==> src/rtl/wishbone_slave_mux_pkg.sv <==
// Shared types and default address map for the
// Wishbone single-master slave multiplexer.
package wishbone_slave_mux_pkg;

  typedef enum logic [1:0] {
    ST_IDLE   = 2'd0,
    ST_ACTIVE = 2'd1,
    ST_ERROR  = 2'd2
  } wb_state_e;

  localparam int LITEX_SLAVES = 5;

  localparam logic [31:0] ROM_BASE  = 32'h0000_0000;
  localparam logic [31:0] ROM_MASK  = 32'hFFFF_0000;
  localparam logic [31:0] SRAM_BASE = 32'h1000_0000;
  localparam logic [31:0] SRAM_MASK = 32'hFFFF_F000;
  localparam logic [31:0] RAM_BASE  = 32'h4000_0000;
  localparam logic [31:0] RAM_MASK  = 32'hFC00_0000;
  localparam logic [31:0] CSR_BASE  = 32'hF000_0000;
  localparam logic [31:0] CSR_MASK  = 32'hFFFE_0000;
  localparam logic [31:0] PLIC_BASE = 32'hF0C0_0000;
  localparam logic [31:0] PLIC_MASK = 32'hFFC0_0000;

  // Slave 0 sits in the least significant word.
  localparam logic [LITEX_SLAVES*32-1:0] LITEX_BASES = {
    PLIC_BASE, CSR_BASE, RAM_BASE, SRAM_BASE, ROM_BASE
  };

  localparam logic [LITEX_SLAVES*32-1:0] LITEX_MASKS = {
    PLIC_MASK, CSR_MASK, RAM_MASK, SRAM_MASK, ROM_MASK
  };

  // A disabled timeout still needs a one-bit counter.
  function automatic int cnt_width(input int t);
    return (t <= 0) ? 1 : $clog2(t + 1);
  endfunction

endpackage

==> src/rtl/wishbone_slave_mux_addr_decoder.sv <==
// Combinational base/mask window decoder.
// Lowest-index matching window wins.
module wishbone_addr_decoder #(
  parameter int NUM_SLAVES = 5,
  parameter int ADDR_WIDTH = 32
) (
  input  logic [ADDR_WIDTH-1:0]            addr,
  input  logic [NUM_SLAVES*ADDR_WIDTH-1:0] bases,
  input  logic [NUM_SLAVES*ADDR_WIDTH-1:0] masks,
  output logic [NUM_SLAVES-1:0]            hit,
  output logic                             none
);

  // Scan high to low so the lowest hit overrides.
  always_comb begin
    hit  = '0;
    none = 1'b1;
    for (int i = NUM_SLAVES - 1; i >= 0; i--) begin
      if ((addr & masks[i*ADDR_WIDTH +: ADDR_WIDTH])
          == bases[i*ADDR_WIDTH +: ADDR_WIDTH]) begin
        hit    = '0;
        hit[i] = 1'b1;
        none   = 1'b0;
      end
    end
  end

endmodule

==> src/rtl/wishbone_slave_mux.sv <==
// Wishbone B4 classic 1:N interconnect with
// latched grant, unmapped-error and timeout.
module wishbone_slave_mux
  import wishbone_slave_mux_pkg::*;
#(
  parameter int NUM_SLAVES     = 5,
  parameter int ADDR_WIDTH     = 32,
  parameter int DATA_WIDTH     = 32,
  parameter logic [NUM_SLAVES*ADDR_WIDTH-1:0] BASE_ADDRS = LITEX_BASES,
  parameter logic [NUM_SLAVES*ADDR_WIDTH-1:0] ADDR_MASKS = LITEX_MASKS,
  parameter int TIMEOUT_CYCLES = 255
) (
  input  logic                             clock,
  input  logic                             reset,
  input  logic [ADDR_WIDTH-1:0]            m_ADR_I,
  input  logic [DATA_WIDTH-1:0]            m_DAT_I,
  output logic [DATA_WIDTH-1:0]            m_DAT_O,
  input  logic                             m_CYC_I,
  input  logic                             m_STB_I,
  input  logic                             m_WE_I,
  input  logic [DATA_WIDTH/8-1:0]          m_SEL_I,
  output logic                             m_ACK_O,
  output logic                             m_ERR_O,
  output logic [ADDR_WIDTH-1:0]            s_ADR_O,
  output logic [DATA_WIDTH-1:0]            s_DAT_O,
  output logic                             s_WE_O,
  output logic [DATA_WIDTH/8-1:0]          s_SEL_O,
  output logic [NUM_SLAVES-1:0]            s_CYC_O,
  output logic [NUM_SLAVES-1:0]            s_STB_O,
  input  logic [NUM_SLAVES*DATA_WIDTH-1:0] s_DAT_I,
  input  logic [NUM_SLAVES-1:0]            s_ACK_I,
  output logic                             bus_error
);

  localparam int CW = cnt_width(TIMEOUT_CYCLES);
  localparam logic [CW-1:0] TMAX = CW'(TIMEOUT_CYCLES);
  localparam bit TO_EN = (TIMEOUT_CYCLES > 0);

  wb_state_e               state_q;
  logic [NUM_SLAVES-1:0]   grant_q;
  logic [CW-1:0]           cnt_q;
  logic [NUM_SLAVES-1:0]   dec_hit;
  logic                    dec_none;
  logic                    req;
  logic                    active;
  logic                    to_hit;
  logic                    ack;
  logic [DATA_WIDTH-1:0]   rd_data;

  wishbone_addr_decoder #(
    .NUM_SLAVES (NUM_SLAVES),
    .ADDR_WIDTH (ADDR_WIDTH)
  ) u_dec (
    .addr  (m_ADR_I),
    .bases (BASE_ADDRS),
    .masks (ADDR_MASKS),
    .hit   (dec_hit),
    .none  (dec_none)
  );

  assign req    = m_CYC_I & m_STB_I;
  assign active = (state_q == ST_ACTIVE);
  assign to_hit = TO_EN && (cnt_q == TMAX);

  assign s_ADR_O = m_ADR_I;
  assign s_DAT_O = m_DAT_I;
  assign s_WE_O  = m_WE_I;
  assign s_SEL_O = m_SEL_I;

  assign m_ERR_O = (state_q == ST_ERROR);
  assign m_ACK_O = ack;

  // Read data of the granted slave.
  always_comb begin
    rd_data = '0;
    for (int i = 0; i < NUM_SLAVES; i++) begin
      if (grant_q[i]) begin
        rd_data = rd_data | s_DAT_I[i*DATA_WIDTH +: DATA_WIDTH];
      end
    end
  end

  // Route strobes to the grant and pass ack/data back.
  always_comb begin
    s_CYC_O = '0;
    s_STB_O = '0;
    ack     = active & req & (|(grant_q & s_ACK_I));
    m_DAT_O = '0;
    if (active && !to_hit) begin
      s_CYC_O = grant_q & {NUM_SLAVES{m_CYC_I}};
      s_STB_O = grant_q & {NUM_SLAVES{m_STB_I}};
    end
    if (ack) begin
      m_DAT_O = rd_data;
    end
  end

  // Transfer FSM with grant, timeout counter and sticky error.
  always_ff @(posedge clock or negedge reset) begin
    if (!reset) begin
      state_q   <= ST_IDLE;
      grant_q   <= '0;
      cnt_q     <= '0;
      bus_error <= 1'b0;
    end else begin
      unique case (state_q)
        ST_IDLE: begin
          if (req) begin
            if (dec_none) begin
              state_q   <= ST_ERROR;
              bus_error <= 1'b1;
            end else begin
              state_q <= ST_ACTIVE;
              grant_q <= dec_hit;
              cnt_q   <= '0;
            end
          end
        end
        ST_ACTIVE: begin
          if (ack || !req) begin
            state_q <= ST_IDLE;
            grant_q <= '0;
          end else if (to_hit) begin
            state_q   <= ST_ERROR;
            grant_q   <= '0;
            bus_error <= 1'b1;
          end else if (cnt_q != TMAX) begin
            cnt_q <= cnt_q + CW'(1);
          end
        end
        ST_ERROR: begin
          state_q <= ST_IDLE;
        end
        default: begin
          state_q <= ST_IDLE;
          grant_q <= '0;
        end
      endcase
    end
  end

endmodule
==> config.mk <==
export PLATFORM = ihp-sg13g2
export DESIGN_NAME = wishbone_slave_mux
export DESIGN_NICKNAME = d
export VERILOG_FILES = /design/src/rtl/wishbone_slave_mux_pkg.sv /design/src/rtl/wishbone_slave_mux_addr_decoder.sv /design/src/rtl/wishbone_slave_mux.sv
export SDC_FILE = /design/constraint.sdc
export NUM_CORES = 1
export LEC_CHECK = 0
export ABC_AREA = 1
export CORE_UTILIZATION = 35
export DETAILED_ROUTE_END_ITERATION = 12
export DONT_BUFFER_PORTS = 1
export SYNTH_ARGS = -nofsm -noshare
export SYNTH_HDL_FRONTEND = slang
export SYNTH_SLANG_ARGS = --single-unit
==> constraint.sdc <==
create_clock -name clock -period 3.15 [get_ports clock]
set_input_delay 0.315 -clock clock [delete_from_list [all_inputs] [get_ports clock]]
set_output_delay 0.315 -clock clock [all_outputs]
set_load 0.005 [all_outputs]
==> ihp-sg13g2_excerpts/config.mk <==
# Some lines of ihp-sg13g2/config.mk
# A value set with ?= is a default, which the design's own settings replace.
export DONT_USE_CELLS += \
sg13g2_lgcp_1 \
sg13g2_sighold \
sg13g2_slgcp_1 \
sg13g2_dfrbp_2
export CORE_MARGIN ?= 17.5
export PLACE_DENSITY ?= 0.65
export MIN_ROUTING_LAYER    ?= Metal2
export MAX_ROUTING_LAYER    ?= Metal5
==> ihp-sg13g2_excerpts/tech.lef <==
# Some lines of ihp-sg13g2/lef/sg13g2_tech.lef
LAYER Metal1
  TYPE ROUTING ;
  DIRECTION HORIZONTAL ;
  PITCH 0.42 ;
  WIDTH 0.16 ;
END Metal1
LAYER Metal2
  TYPE ROUTING ;
  DIRECTION VERTICAL ;
  PITCH 0.48 ;
  WIDTH 0.20 ;
END Metal2
LAYER Metal3
  TYPE ROUTING ;
  DIRECTION HORIZONTAL ;
  PITCH 0.42 ;
  WIDTH 0.20 ;
END Metal3
LAYER Metal4
  TYPE ROUTING ;
  DIRECTION VERTICAL ;
  PITCH 0.48 ;
  WIDTH 0.20 ;
END Metal4
LAYER Metal5
  TYPE ROUTING ;
  DIRECTION HORIZONTAL ;
  PITCH 0.42 ;
  WIDTH 0.20 ;
END Metal5
# Some lines of ihp-sg13g2/lef/sg13g2_stdcell.lef
SITE CoreSite
  CLASS CORE ;
  SIZE 0.48 BY 3.78 ;
END CoreSite
==> ihp-sg13g2_excerpts/setRC.tcl <==
# Some lines of ihp-sg13g2/setRC.tcl
# Resistance in kohm and capacitance in pF, per um of wire. Final timing uses extracted values instead.
set_layer_rc -layer Metal2 -resistance 2.53519E-03 -capacitance 1.69121E-04
set_layer_rc -layer Metal3 -resistance 1.54329E-03 -capacitance 1.82832E-04
set_layer_rc -layer Metal4 -resistance 6.31424E-04 -capacitance 1.66454E-04
set_layer_rc -layer Metal5 -resistance 6.84051E-04 -capacitance 8.57431E-05
set_wire_rc -signal -resistance 2.07259E-03 -capacitance 1.73072E-04
set_wire_rc -clock -resistance 2.48603E-03 -capacitance 1.44812E-04
==> ihp-sg13g2_excerpts/cells.lib <==
/* An excerpt, not the whole library; the values are those that the flow read. Cells: for some kinds
   of gate, the type with the most total area after synthesis of the first run. It also covers part
   of the worst setup path after synthesis of the first run. Delay tables are given for some arcs of
   that path. The other tables are samples, cut to their first index points. Other cells, attributes
   and tables are omitted. */
/* ihp-sg13g2/lib/sg13g2_stdcell_typ_1p20V_25C.lib */
library (sg13g2_stdcell_typ_1p20V_25C) {
  delay_model : table_lookup;
  capacitive_load_unit (1,pf);
  leakage_power_unit : "1pW";
  time_unit : "1ns";
  voltage_unit : "1V";
  nom_temperature : 25;
  nom_voltage : 1.2;
  operating_conditions (sg13g2_stdcell_typ_1p20V_25C) {
    process : 1;
    temperature : 25;
    voltage : 1.2;
  }
  power_lut_template (POWER_7x7ds1) {
    variable_1 : input_transition_time;
    variable_2 : total_output_net_capacitance;
  }
  lu_table_template (TIMING_DELAY_7x7ds1) {
    variable_1 : input_net_transition;
    variable_2 : total_output_net_capacitance;
  }
  power_lut_template (passive_POWER_7x1ds1) {
    variable_1 : input_transition_time;
  }
  cell (sg13g2_buf_1) {
    area : 7.2576;
    cell_leakage_power : 110.317;
    pin (X) {
      direction : "output";
      function : "A";
    }
    pin (A) {
      direction : "input";
      capacitance : 0.00226339;
    }
  }
  cell (sg13g2_dfrbpq_1) {
    area : 48.9888;
    cell_leakage_power : 510.516;
    pin (Q) {
      direction : "output";
      function : "IQ";
    }
    pin (CLK) {
      direction : "input";
      capacitance : 0.00276968;
      internal_power () {
        rise_power (passive_POWER_7x1ds1) {
          index_1 ("0.0186, 0.0966");
          values ( \
            "0.0110468, 0.0106605" \
          );
        }
      }
    }
    pin (D) {
      direction : "input";
      capacitance : 0.00141962;
    }
    pin (RESET_B) {
      direction : "input";
      capacitance : 0.00508666;
    }
    ff (IQ,IQN) {
      clear : "RESET_B'";
      clocked_on : "CLK";
      next_state : "D";
    }
  }
  cell (sg13g2_nand2_1) {
    area : 7.2576;
    cell_leakage_power : 81.2456;
    pin (Y) {
      direction : "output";
      function : "!(A*B)";
      timing () {
        related_pin : "A";
        timing_sense : negative_unate;
        timing_type : combinational;
        cell_fall (TIMING_DELAY_7x7ds1) {
          index_1 ("0.0186, 0.0966, 0.174, 0.3294, 0.6408, 1.263, 2.5074");
          index_2 ("0.001, 0.0234, 0.039, 0.0648, 0.108, 0.18, 0.3");
          values ( \
            "0.0301493, 0.124142, 0.187883, 0.29313, 0.469409, 0.762919, 1.25192", \
            "0.0529312, 0.165599, 0.230177, 0.335584, 0.511926, 0.805905, 1.2946", \
            "0.0657727, 0.201198, 0.27019, 0.377409, 0.55381, 0.84744, 1.33675", \
            "0.083334, 0.257155, 0.338092, 0.455491, 0.636576, 0.930417, 1.41947", \
            "0.108238, 0.339725, 0.442995, 0.58445, 0.789091, 1.09727, 1.58804", \
            "0.142924, 0.458353, 0.594399, 0.778627, 1.03151, 1.38982, 1.91688", \
            "0.191579, 0.617376, 0.80621, 1.05328, 1.38733, 1.84044, 2.47157" \
          );
        }
      }
      internal_power () {
        related_pin : "B";
        rise_power (POWER_7x7ds1) {
          index_1 ("0.0186, 0.0966");
          index_2 ("0.001, 0.0234, 0.039");
          values ( \
            "0.00191815, 0.00206323, 0.00203896", \
            "0.00176814, 0.00192937, 0.00193448" \
          );
        }
      }
    }
    pin (A) {
      direction : "input";
      capacitance : 0.00288593;
    }
    pin (B) {
      direction : "input";
      capacitance : 0.00297812;
    }
  }
  cell (sg13g2_or2_1) {
    area : 9.072;
    pin (X) {
      direction : "output";
      function : "(A+B)";
      timing () {
        related_pin : "A";
        timing_sense : positive_unate;
        timing_type : combinational;
        cell_rise (TIMING_DELAY_7x7ds1) {
          index_1 ("0.0186, 0.0966, 0.174, 0.3294, 0.6408, 1.263, 2.5074");
          index_2 ("0.001, 0.0234, 0.039, 0.0648, 0.108, 0.18, 0.3");
          values ( \
            "0.0563667, 0.122341, 0.165774, 0.237463, 0.357008, 0.555979, 0.887581", \
            "0.0935304, 0.160028, 0.203514, 0.275138, 0.394738, 0.594669, 0.925671", \
            "0.117497, 0.184864, 0.228309, 0.299867, 0.419418, 0.618627, 0.95038", \
            "0.152188, 0.221451, 0.264793, 0.336617, 0.45612, 0.655116, 0.987167", \
            "0.198737, 0.275622, 0.318411, 0.389313, 0.508599, 0.707384, 1.03908", \
            "0.261431, 0.350174, 0.393657, 0.464476, 0.583084, 0.781821, 1.1128", \
            "0.339497, 0.449747, 0.495955, 0.566761, 0.686559, 0.884863, 1.21571" \
          );
        }
      }
    }
    pin (A) {
      direction : "input";
      capacitance : 0.00246875;
    }
    pin (B) {
      direction : "input";
      capacitance : 0.00229712;
    }
  }
}
; Yosys cells after proc, flatten, opt, wreduce, memory -nomap -nowiden
; Cells that the tools add are included.
[classes]
n_addsub = 1
n_eq_ne = 16
muxes = 39
bitwise = 11
n_reduce_logical = 12
[ops]
columns = cell, n
row1 = 32-bit two-way mux, 6
row2 = 32-bit bitwise OR, 4
row3 = 5-bit two-way mux, 11
row4 = 8-bit two-way mux, 5
row5 = 32-bit logical NOT, 1
row6 = "20-bit by 17-bit equality test with 1-bit output, second input constant", 1
row7 = 8-bit case mux with 2 select lines, 1
row8 = 5-bit bitwise AND, 3
row9 = "15-bit equality test, second input constant", 1
row10 = 5-bit case mux with 3 select lines, 1
row11 = "10-bit equality test, second input constant", 1
row12 = "2-bit inequality test, second input constant", 5
row13 = 1-bit two-way mux, 9
row14 = "8-bit by 1-bit adder with 8-bit output, second input constant", 1
row15 = "8-bit equality test, second input constant", 1
row16 = 2-bit two-way mux, 4
row17 = "8-bit inequality test, second input constant", 1
row18 = "6-bit by 5-bit equality test with 1-bit output, second input constant", 1
row19 = 6-bit AND reduction, 1
row20 = 5-bit AND reduction, 1
row21 = 5-bit OR reduction, 1
row22 = "2-bit by 1-bit inequality test with 1-bit output, second input constant", 2
row23 = 2-bit case mux with 2 select lines, 1
row24 = 4-bit AND reduction, 1
row25 = other kinds (12), 15
[word_totals]
register_bits = 16
input_bits = 238
out_inout_bits = 114
wordCells = 83

; Depth between registers and ports, before layout
; Gate-level depths: netlist of the first run.
[depth]
ltp_word = 10
depth_mapped = 12
mapped_depth_nobuf = 12

; By module
; From an unflattened synthesis of the first run, not the netlist that was laid out.
[hier_totals]
hier_cells = 917
hier_area_um2 = 9164.5
[modules_own_cells]
columns = mod, instances, cells_each, area_per_inst_um2, seq_area_each_um2
row1 = wishbone_addr_decoder, 1, 498, 4902.5, 0.0
row2 = wishbone_slave_mux, 1, 419, 4262.0, 783.8

; Least setup slack after synthesis of the first run
; No wires, ideal clock.
[synth_path]
path_kind = input port to output port
from = in s_ACK_I[1]
to = out m_DAT_O[10]
arrival_ns = 0.963
t_required_ns = 2.835
setup_slack_ns = 1.872
stages = 8
path_buffers = 1
path_cell_list = inv_1 -> o21ai_1 -> or2_1 -> nand2_1 -> nor2_1 -> inv_1 -> buf_2 -> a21oi_1
[synth_between]
elab_chain_len = 4
[synth_rtl]
columns = item, line_no
row1 = start: declaration, wishbone_slave_mux.sv:31  ; input logic [NUM_SLAVES-1:0] s_ACK_I,
row2 = 5-bit bitwise AND, wishbone_slave_mux.sv:87  ; ack = active & req & (|(grant_q & s_ACK_I));
row3 = 5-bit OR reduction, wishbone_slave_mux.sv:87
row4 = 1-bit bitwise AND, wishbone_slave_mux.sv:87
row5 = named net m_ACK_O, wishbone_slave_mux.sv:22  ; output logic m_ACK_O,
row6 = 32-bit two-way mux, wishbone_slave_mux.sv:93  ; if (ack) begin
row7 = end: declaration, wishbone_slave_mux.sv:17  ; output logic [DATA_WIDTH-1:0] m_DAT_O,
; The timed path passes the listed nets, and every way through them passes these cells.

; Final worst setup path of the first run
[layout_path]
from = reg grant_q[1]
to = out m_DAT_O[29]
[layout_between]
elab_cells_between_ends = 11
classes_between = mux: 5 / bitwise: 5 / reduce/logical: 1
[layout_rtl]
columns = item, line_no
row1 = start: declaration, wishbone_slave_mux.sv:40  ; logic [NUM_SLAVES-1:0] grant_q;
row2 = start signal: assignment, wishbone_slave_mux.sv:114  ; grant_q <= dec_hit;
row3 = 5-bit bitwise AND, wishbone_slave_mux.sv:87
row4 = 5-bit OR reduction, wishbone_slave_mux.sv:87
row5 = 1-bit bitwise AND, wishbone_slave_mux.sv:87
row6 = named net m_ACK_O, wishbone_slave_mux.sv:22
row7 = 32-bit two-way mux, wishbone_slave_mux.sv:93
; The timed path passes the listed nets, and every way through them passes these cells.

; Cells and area after synthesis of the first run, for the excerpt's cell types
[synth_cell_usage]
columns = lib_cell, n, total_area_um2
row1 = nand2_1, 123, 892.7
row2 = dfrbpq_1, 16, 783.8
row3 = buf_1, 80, 580.6
row4 = or2_1, 1, 9.1
row5 = other types (18), 258, 2369.6
row6 = all cells, 478, 4635.8

; Worst setup path after synthesis of the first run, arc by arc
; No wires, ideal clock.
[synth_launch]
path_kind = input port to output port
input_arrival_ns = 0.3150
[synth_arcs]
columns = lib_cell, pins, edge_in_out, input_slew_ns, fanout, output_load_pF, cell_delay_ns
row1 = inv_1, A->Y, rise->fall, 0.0000, 1, 0.0032, 0.0196
row2 = o21ai_1, A2->Y, fall->rise, 0.0131, 2, 0.0082, 0.1067
row3 = or2_1, A->X, rise->rise, 0.1170, 2, 0.0065, 0.1161
row4 = nand2_1, A->Y, rise->fall, 0.0397, 1, 0.0028, 0.0445
row5 = nor2_1, B->Y, fall->rise, 0.0366, 2, 0.0079, 0.0825
row6 = inv_1, A->Y, rise->fall, 0.0905, 5, 0.0133, 0.0801
row7 = buf_2, A->X, fall->fall, 0.0591, 10, 0.0281, 0.1167
row8 = a21oi_1, B1->Y, fall->rise, 0.0557, 1, 0.0050, 0.0817
[synth_capture]
arrival_ns = 0.9629
t_required_ns = 2.8350
setup_slack_ns = 1.8721

==> results of run 1 <==
-- area by class of cell --
cell class,instances,area share
multi-input combinational,314,0.6715
sequential,16,0.1907
inverter,56,0.07417
timing repair buffer,26,0.04592
clock buffer,5,0.01766
-- layout by cell type (no fill, tap or decap) --
cell type,instances
sg13g2_nand2b_1,4
sg13g2_nand2_2,1
sg13g2_a221oi_1,32
sg13g2_nor3_1,9
sg13g2_nor3_2,1
sg13g2_nor2b_1,7
sg13g2_a21oi_1,33
sg13g2_or2_1,1
sg13g2_a22oi_1,1
sg13g2_inv_1,56
sg13g2_a21oi_2,1
sg13g2_nand3_1,22
sg13g2_nor2_1,40
sg13g2_nand4_1,2
sg13g2_buf_4,5
sg13g2_dfrbpq_1,16
sg13g2_nor4_2,1
sg13g2_nand2_1,123
sg13g2_buf_1,26
sg13g2_o21ai_1,36
-- registers in the layout (all words and copies together), names as in the netlist --
| name | count |
|---|---|
| bus_error | 1 |
| cnt_q | 8 |
| grant_q | 5 |
| state_q | 2 |
-- stage by stage --
| stage | power, uW | utilization | instances | setup slack (ps) |
|---|---|---|---|---|
| 3_3_place_gp | 442.6 | 0.3103 | 412 | 1225 |
| 3_5_place_dp | 444.6 | 0.3103 | 412 | 1122 |
| 5_1_grt | 574.2 | 0.3159 | 417 | 676.7 |
| 2_1_floorplan | 433.9 | - | 478 | 1872 |
| 6_report | 543.6 | 0.3159 | 417 | 958.9 |
| 4_1_cts | 545.1 | 0.3159 | 417 | 922.2 |
-- worst max-delay path: stages, from the launching register on --
cell and delay [ps]:
sg13g2_dfrbpq_1 300, sg13g2_inv_1 110, sg13g2_o21ai_1 170, sg13g2_or2_1 130, sg13g2_nand2_1 50, sg13g2_nor2_1 130, sg13g2_inv_1 140, sg13g2_buf_1 160
sg13g2_buf_1 170, sg13g2_buf_1 180, sg13g2_a21oi_1 140
-- routing by layer --
| metal | up-vias | global-route usage | wire length (um) |
|---|---|---|---|
| Metal5 | - | 0 | 28 |
| Metal4 | 2 | 0.004297 | 494 |
| Metal3 | 110 | 0.1411 | 7655 |
| Metal2 | 1412 | 0.1790 | 6506 |
| Metal1 | 1389 | - | - |
-- path summary, 6_finish.rpt --
| path | endpoint | slack (ps) | start | cells past startpoint |
|---|---|---|---|---|
| min in group clock | grant_q[3] | 310 | grant_q[3] | 2 |
| worst max-delay path | m_DAT_O[29] | 960 | grant_q[1] | 10 |
| max in group asynchronous | grant_q[3] | 2890 | reset | 0 |
| worst max register to register | grant_q[4] | 1770 | grant_q[1] | 7 |
| worst min register to register | grant_q[3] | 310 | grant_q[3] | 2 |
| worst min-delay path | state_q[0] | 230 | reset | 0 |
-- report_power, final --
part / switching [uW] / internal (uW)
registers: 10.0 / 299
logic: 98.2 / 35.6
clock network: 42.6 / 58.0
total: 151 / 392
-- kinds of logic after synthesis --
group | Yosys count | share of synthesized area
buffers and inverters | 148 | 0.2356
AOI/OAI and AO/OA | 103 | 0.2407
DFF | 16 | 0.1691
and+or+nand+nor | 211 | 0.3546
==> Flow_metrics.wiki, run 1 <==
{| class="wikitable"
! Metric !! Value
|-
| Run status || complete, no violations
|-
| Fraction of synthesized cell area taken by the top area cell type || 0.1926
|-
| Total iterations of the first detailed-routing run || 4
|-
| Number of fill cells || 905
|-
| Post-synthesis average cell area || 9.698 um^2
|-
| Dominant synthesized flop cell || sg13g2_dfrbpq_1
|-
| Design Area, Final || 4110 um^2
|-
| Maxcap violations || 0
|-
| Residual antenna-violating net count after detailed routing || 0
|-
| Maximum root-to-sink buffer count || 2
|-
| Setup clock skew after layout || 5.366 ps
|-
| Path category of the worst min-delay check || input pin to asynchronous set/reset pin
|-
| Total core area || 13010 um^2
|-
| Yosys synthesis warning count || 1
|-
| WL per Instance || 35.21 um
|-
| Post-detailed-routing wire length || 14680 um
|-
| Sequential cell area || 783.8 um^2
|-
| Detailed router's first-iteration violation count || 197
|-
| Library cell with the largest summed area after synthesis || sg13g2_nand2_1
|-
| Ports || 352
|-
| Count of unique library cells instantiated by Yosys || 22
|-
| Share of layout cells above drive strength 1 || 0.02158
|-
| Final setup violating endpoints || 0
|-
| Share of the clock period used by the worst path || 0.6956
|-
| Number of buffers added to fix hold violations after cts || 0
|-
| Power density over cell area || 132.3 nW/um^2
|-
| Pins over their fanout limit || 0
|-
| Minimum period implied by the final worst setup slack || 2191 ps
|-
| Synth top cells by count || sg13g2_nand2_1 (123), sg13g2_buf_1 (80), sg13g2_inv_1 (56)
|-
| RSZ-0062 raised after global routing || false
|-
| Sequential cell area fraction in the yosys report || 0.1691
|-
| GR Util All Layers || 0.08007
|-
| Type of origin of the critical path || register
|-
| DPL Wire Length || 13050 um
|-
| Worst setup path class || register to output pin
|-
| Final antenna diode count || 0
|-
| Crit end category || output pin
|-
| Upper clock frequency limit || 456.4 MHz
|-
| Leakage power || 0.5589 uW
|-
| Cells after Synth || 478
|-
| Number of rows created at floorplan || 30
|-
| Net total in the final layout || 657
|-
| Global-route congestion overflow total || 0
|-
| Clock slew at the register clock pins of the worst setup and hold paths || 40 ps
|-
| Relative area change from synthesis to final layout || -11.35%
|-
| Die Span Y || 150.1 um
|-
| Top area cells in the synthesized netlist || sg13g2_nand2_1 (19%), sg13g2_dfrbpq_1 (17%), sg13g2_buf_1 (13%)
|-
| Worst hold slack || 233.0 ps
|-
| Total placed instance area || 4037 um^2
|-
| Max-slew headroom at the worst pin || 0.8838
|-
| Die width || 150.1 um
|-
| Clock buffers created by TritonCTS || 5
|-
| Required @ worst endpoint || 2830 ps
|-
| Clk root buf || sg13g2_buf_4
|-
| Setup tns final || 0 ps
|-
| Global-route wire length before repair || 20660 um
|-
| Most numerous cell in the Yosys netlist || sg13g2_nand2_1
|-
| Via density || 6.986
|-
| Count of endpoints failing hold in the final timing report || 0
|-
| TritonCTS clock tree || done
|-
| Slew of the pin with the lowest slew margin || 291.5 ps
|-
| Buffers added on ports || 0
|-
| Worst-path fanout max || 8
|-
| Number of global-route vias before repair || 2818
|-
| CTS HTree Levels || 2
|-
| Number of antenna violations at the first check in global routing || 0
|-
| Total count of max-transition violations in the final report || 0
|-
| Total number of clock tree sinks || 16
|-
| Die Footprint || 22530 um^2
|-
| Summed instance area of the synthesized netlist || 4636 um^2
|-
| Signal arrival time at the worst endpoint || 1880 ps
|-
| Number of remaining DRC errors || 0
|-
| Post-cts resize count || 0
|-
| Pin count of the biggest net entering global routing || 17
|-
| Worst skew pair latency || 180 ps
|-
| Worst-case vdd ir drop || 0.001890 V
|-
| Number of storage elements in the synthesis netlist || 16
|-
| Area of the multi-input gates || 2760 um^2
|-
| Number of well taps || 0
|-
| Initial standard-cell utilization of the core || 0.3563
|-
| Post-CTS setup buffer count || 0
|-
| RePlAce Congestion || 0.5418
|-
| Via total after detailed routing || 2913
|-
| Synth Net Count || 716
|}
(Power assumes the default switching activity.)
==> run 2, diff against run 1 <==
Clock period 3.15 ns to 2.2 ns, I/O delays scaled along.
==> Flow_metrics.wiki, run 2 (same netlist as run 1, synthesis figures left out) <==
{| class="wikitable"
! Metric !! Value
|-
| GR Util All Layers || 0.08195 (+0.001883)
|-
| Required @ worst endpoint || 1980 ps (-850 ps)
|-
| Most common cell after layout, fill and taps aside || sg13g2_nand2_1
|-
| RSZ-0062 raised after global routing || false
|-
| Via total after detailed routing || 2963 (+1.7%)
|-
| Final cell count without fillers || 418 (+0.24%)
|-
| Number of antenna violations at the first check in global routing || 0 (unchanged)
|-
| List of cells traversed by the critical path || inv_1 > nand2_1 > inv_1 > nand2_1 > nor2_1 > inv_1 > buf_1 > buf_1 > a21oi_1
|-
| Number of buffers added to fix hold violations after cts || 0 (unchanged)
|-
| Clk root buf || sg13g2_buf_4
|-
| Post-cts resize count || 0 (unchanged)
|-
| Number of global-route vias before repair || 2768 (-1.8%)
|-
| Type of origin of the critical path || register
|-
| Buffers plus inverters on the worst setup path || 5 (unchanged)
|-
| Post-CTS setup buffer count || 0 (unchanged)
|-
| Initial standard-cell utilization of the core || 0.3563 (unchanged)
|-
| Highest cell delay on the worst timing path || 190 ps (-110 ps)
|-
| End-of-flow core utilization || 0.3165 (+0.0005570)
|-
| Highest-count cells in the layout ignoring fill and taps || sg13g2_nand2_1 (123), sg13g2_inv_1 (56), sg13g2_nor2_1 (40)
|-
| Largest regs || cnt_q (8), grant_q (5), state_q (2)
|-
| Residual antenna-violating net count after detailed routing || 0 (unchanged)
|-
| Net total in the final layout || 658 (+0.15%)
|-
| Final antenna diode count || 0 (unchanged)
|-
| Slew of the pin with the lowest slew margin || 265.6 ps (-25.86 ps)
|-
| Worst-path fanout max || 8 (unchanged)
|-
| Total count of max-transition violations in the final report || 0 (unchanged)
|-
| Die Span Y || 150.1 um (unchanged)
|-
| Area of the multi-input gates || 2760 um^2 (unchanged)
|-
| Minimum period implied by the final worst setup slack || 1815 ps
|-
| Placed instance count || 413 (+0.24%)
|-
| Pin count of the biggest net entering global routing || 17 (unchanged)
|-
| Upper clock frequency limit || 550.8 MHz
|-
| Maximum root-to-sink buffer count || 2 (unchanged)
|-
| Crit end category || output pin
|-
| Detailed router's first-iteration violation count || 230 (+17%)
|-
| Clock slew at the register clock pins of the worst setup and hold paths || 40 ps (about the same)
|-
| Crit path top cell by count || sg13g2_inv_1
|-
| DPL Wire Length || 13280 um (+1.8%)
|-
| Buffers added on ports || 0 (unchanged)
|-
| RePlAce Congestion || 0.5443 (+0.46%)
|-
| Number of well taps || 0 (unchanged)
|-
| Path category of the worst min-delay check || input pin to asynchronous set/reset pin
|-
| Die Footprint || 22530 um^2 (unchanged)
|-
| Total core area || 13010 um^2 (unchanged)
|-
| Max-slew headroom at the worst pin || 0.8941 (+0.01031)
|-
| Setup tns final || 0 ps (unchanged)
|-
| Ports || 352 (unchanged)
|-
| Maxcap violations || 0 (unchanged)
|-
| Sequential cell area || 783.8 um^2 (unchanged)
|-
| Pins over their fanout limit || 0 (unchanged)
|-
| Setup clock skew after layout || 1.529 ps (-3.837 ps)
|-
| Signal arrival time at the worst endpoint || 1600 ps (-280 ps)
|-
| Global-route wire length before repair || 20800 um (+0.66%)
|-
| Clock buffers created by TritonCTS || 5 (unchanged)
|-
| Reg-to-Reg Start || cnt_q[0]
|-
| Global-route congestion overflow total || 0 (unchanged)
|-
| Number of rows created at floorplan || 30 (unchanged)
|-
| Critical Path Start || state_q[1]
|-
| Number of remaining DRC errors || 0 (unchanged)
|-
| Total number of clock tree sinks || 16 (unchanged)
|-
| Via density || 7.089 (+1.5%)
|-
| Run status || complete, no violations
|-
| Worst setup path class || register to output pin
|-
| Leakage power || 0.5567 uW (-0.40%)
|-
| Share of layout cells above drive strength 1 || 0.02153 (-0.00005163)
|-
| Worst skew pair latency || 180 ps (about the same)
|-
| Worst-case vdd ir drop || 0.003773 V (+100%)
|-
| Number of flip-flops under the largest register name || 8 (unchanged)
|-
| Top register by number of flip-flops || cnt_q
|-
| Total iterations of the first detailed-routing run || 4 (unchanged)
|-
| Slowest library cell on the worst path || sg13g2_inv_1
|-
| Relative area change from synthesis to final layout || -11.19%
|-
| Count of endpoints failing hold in the final timing report || 0 (unchanged)
|-
| Dominant delay contributor by cell family on the critical path || buffers and inverters
|-
| Power density over cell area || 191.2 nW/um^2 (+45%)
|-
| CTS HTree Levels || 2 (unchanged)
|-
| Post-detailed-routing wire length || 15110 um (+2.9%)
|-
| Die width || 150.1 um (unchanged)
|-
| WL per Instance || 36.16 um (+2.7%)
|-
| Share of the clock period used by the worst path || 0.8252
|-
| TritonCTS clock tree || done
|-
| Number of fill cells || 919 (+1.5%)
|-
| Final setup violating endpoints || 0 (unchanged)
|}
[run 2: area by class of cell]
cell class / instances / share of cell area
Multi-Input combinational cell: 314 / 0.6703
Timing Repair Buffer: 27 / 0.04760
Sequential cell: 16 / 0.1904
Clock buffer: 5 / 0.01763
Inverter: 56 / 0.07404
[run 2: worst register-to-register path, delay by kind of cell, from the launching register on]
family	cells	stage delay, ps
AND/OR/NAND/NOR	8	950
flip-flops	1	220
buffers and inverters	1	160
[run 2: final timing paths]
check                              endpoint  slack [ps]  depth (start not counted)
worst max-delay path            m_DAT_O[28]         380                          9
worst min-delay path             state_q[0]         130                          0
worst max register to register     cnt_q[7]         760                          9
worst min register to register    bus_error         310                          1
max in group asynchronous          cnt_q[1]        2050                          0
min in group clock               grant_q[2]         300                          5
[run 2: through the flow]
step	total power (uW)	setup slack (ps)	hold WS [ps]	instance area (um^2)
2_1_floorplan	621.2	1043	270.9	4636
3_3_place_gp	632.1	577.6	293.1	4044
3_5_place_dp	637.3	548.8	299.5	4044
4_1_cts	787.4	339.5	136.4	4117
5_1_grt	833.1	157.1	116.2	4117
6_report	787.3	384.6	131.6	4117
[run 2: where the power goes]
group,total [uW],switching (uW),internal [uW]
sequential,442,14.0,427
clock,150,66.8,83.1
combinational,195,144,51.0
[run 2: layer usage]
layer   track usage  share of wire  wire length [um]  vias to the layer above
Metal1            -              -                 -                     1391
Metal2       0.1817           0.43              6458                     1406
Metal3       0.1421           0.51              7715                      164
Metal4     0.009003          0.060               912                        2
Metal5            0         0.0018                27                        -
==> run 3, diff against run 2 <==
Clock period 2.2 ns to 1.7 ns, I/O delays scaled along.
==> Flow_metrics.wiki, run 3 (same netlist as run 1, synthesis figures left out) <==
{| class="wikitable"
! Metric !! Value
|-
| Type of origin of the critical path || register
|-
| Number of global-route vias before repair || 2830 (+2.2%)
|-
| Most common cell after layout, fill and taps aside || sg13g2_nand2_1
|-
| Worst hold slack || 81.54 ps (-50.07 ps)
|-
| CTS HTree Levels || 2 (unchanged)
|-
| Upper clock frequency limit || 657.5 MHz
|-
| WL per Instance || 35.47 um (-1.9%)
|-
| Share of the clock period used by the worst path || 0.8947
|-
| DPL Wire Length || 13260 um (-0.16%)
|-
| Worst setup path class || register to output pin
|-
| Signal arrival time at the worst endpoint || 1350 ps (-250 ps)
|-
| Slowest library cell on the worst path || sg13g2_dfrbpq_2
|-
| Count of endpoints failing hold in the final timing report || 0 (unchanged)
|-
| Final setup violating endpoints || 0 (unchanged)
|-
| Buffers added on ports || 0 (unchanged)
|-
| Metal4 capacity usage during global routing || 0.002660 (-0.006343)
|-
| Total core area || 13010 um^2 (unchanged)
|-
| Design Area, Final || 4173 um^2 (+1.4%)
|-
| Pins over their fanout limit || 0 (unchanged)
|-
| Number of flip-flops under the largest register name || 8 (unchanged)
|-
| Pin count of the biggest net entering global routing || 17 (unchanged)
|-
| Highest cell delay on the worst timing path || 240 ps (+50 ps)
|-
| Required @ worst endpoint || 1530 ps (-450 ps)
|-
| Share of layout cells above drive strength 1 || 0.03310 (+0.01157)
|-
| List of cells traversed by the critical path || nand2_1 > nand3_1 > or2_1 > nand2_1 > nor2_1 > inv_2 > buf_4 > buf_4 > buf_2 > a21oi_1
|-
| Clock buffers created by TritonCTS || 5 (unchanged)
|-
| RSZ-0062 raised after global routing || false
|-
| Number of well taps || 0 (unchanged)
|-
| Final antenna diode count || 0 (unchanged)
|-
| Number of buffers added to fix hold violations after cts || 0 (unchanged)
|-
| Total iterations of the first detailed-routing run || 4 (unchanged)
|-
| GR Util All Layers || 0.08209 (+0.0001345)
|-
| Total placed instance area || 4090 um^2 (+1.1%)
|-
| Worst-path fanout max || 8 (unchanged)
|-
| Leakage power || 0.5546 uW (-0.37%)
|-
| Setup clock skew after layout || 1.588 ps (+0.05939 ps)
|-
| Die width || 150.1 um (unchanged)
|-
| Metal3 Usage GRT || 0.1422 (+0.0001586)
|-
| Critical Path Start || grant_q[2]
|-
| Maxcap violations || 0 (unchanged)
|-
| Total count of max-transition violations in the final report || 0 (unchanged)
|-
| Highest-count cells in the layout ignoring fill and taps || sg13g2_nand2_1 (123), sg13g2_inv_1 (55), sg13g2_nor2_1 (40)
|-
| Worst skew pair latency || 180 ps (about the same)
|-
| Maximum root-to-sink buffer count || 2 (unchanged)
|-
| Global-route wire length before repair || 20890 um (+0.45%)
|-
| Top register by number of flip-flops || cnt_q
|-
| Via total after detailed routing || 2920 (-1.5%)
|-
| Number of antenna violations at the first check in global routing || 0 (unchanged)
|-
| Net total in the final layout || 663 (+0.76%)
|-
| Die Span Y || 150.1 um (unchanged)
|-
| TritonCTS clock tree || done
|-
| Die Footprint || 22530 um^2 (unchanged)
|-
| Max-slew headroom at the worst pin || 0.9003 (+0.006238)
|-
| Clock slew at the register clock pins of the worst setup and hold paths || 40 ps (about the same)
|-
| Setup tns final || 0 ps (unchanged)
|-
| Most Used Layer, Global Route || Metal2
|-
| Run status || complete, no violations
|-
| Worst-case vdd ir drop || 0.003766 V (-0.17%)
|-
| Crit end category || output pin
|-
| Power density over cell area || 244.3 nW/um^2 (+28%)
|-
| Clk root buf || sg13g2_buf_4
|-
| RePlAce Congestion || 0.5403 (-0.73%)
|-
| Reg-to-Reg Start || cnt_q[0]
|-
| Path category of the worst min-delay check || input pin to asynchronous set/reset pin
|-
| Residual antenna-violating net count after detailed routing || 0 (unchanged)
|-
| Post-detailed-routing wire length || 15000 um (-0.73%)
|-
| Number of remaining DRC errors || 0 (unchanged)
|-
| Detailed router's first-iteration violation count || 223 (-3.0%)
|-
| Slew of the pin with the lowest slew margin || 250.0 ps (-15.64 ps)
|-
| Relative area change from synthesis to final layout || -9.980%
|-
| Total number of clock tree sinks || 16 (unchanged)
|-
| Ports || 352 (unchanged)
|-
| Number of rows created at floorplan || 30 (unchanged)
|-
| Via density || 6.903 (-2.6%)
|-
| Initial standard-cell utilization of the core || 0.3563 (unchanged)
|-
| Minimum period implied by the final worst setup slack || 1521 ps
|-
| GR Util Metal2 || 0.1885 (+0.006753)
|-
| Largest regs || cnt_q (8), grant_q (5), state_q (2)
|-
| Global-route congestion overflow total || 0 (unchanged)
|}
-- run 3: where the power goes --
| group | internal [uW] | total (uW) | switching [uW] |
|---|---|---|---|
| combinational | 67.3 | 251 | 184 |
| clock | 108 | 194 | 86.0 |
| sequential | 554 | 574 | 20.1 |
-- run 3: per-stage QoR --
| step | util | worst slack [ps] | cells | total power, uW |
|---|---|---|---|---|
| after global routing | 0.3208 | 0.7054 | 423 | 1078 |
| after global placement | 0.3144 | 301.5 | 417 | 816.0 |
| final | 0.3208 | 179.0 | 423 | 1019 |
| after detailed placement | 0.3144 | 255.9 | 417 | 825.8 |
| after CTS | 0.3199 | 49.66 | 422 | 1018 |
| after floorplan | - | 593.2 | 478 | 803.9 |
-- run 3: what timing repair did --
action	CTS	global route
endpoints found under the hold margin	0	0
endpoints found under the setup margin	0	13
resized for setup	0	2
setup buffers	0	1
-- run 3: critical path: cells and delay by family (launching register included) --
family,cells,cell delay [ps]
flops,1,240
buf+inv,4,430
simple gates,5,370
compound gates,1,130
-- run 3: per-layer routing --
| metal | up-vias | routed length (um) |
|---|---|---|
| Metal1 | 1404 | - |
| Metal2 | 1403 | 6730 |
| Metal3 | 113 | 7717 |
| Metal4 | 0 | 556 |
| Metal5 | - | 0 |
-- run 3: area by class of cell --
| type | instances | area, um^2 |
|---|---|---|
| flip-flops and latches | 16 | 785.6 |
| repair buffers | 32 | 248.6 |
| inverters | 56 | 306.6 |
| fillers | 912 | 8836 |
| multi-input cells | 314 | 2760 |
| clock buffers | 5 | 72.58 |
-- run 3: path summary, 6_finish.rpt --
| path | slack [ps] | depth (start not counted) | to |
|---|---|---|---|
| worst max register to register | 310 | 9 | cnt_q[3] |
| worst max-delay path | 180 | 10 | m_DAT_O[29] |
| max in group asynchronous | 1600 | 0 | cnt_q[1] |
| min in group clock | 230 | 5 | grant_q[2] |
| worst min-delay path | 80 | 0 | grant_q[4] |
| worst min register to register | 300 | 1 | bus_error |
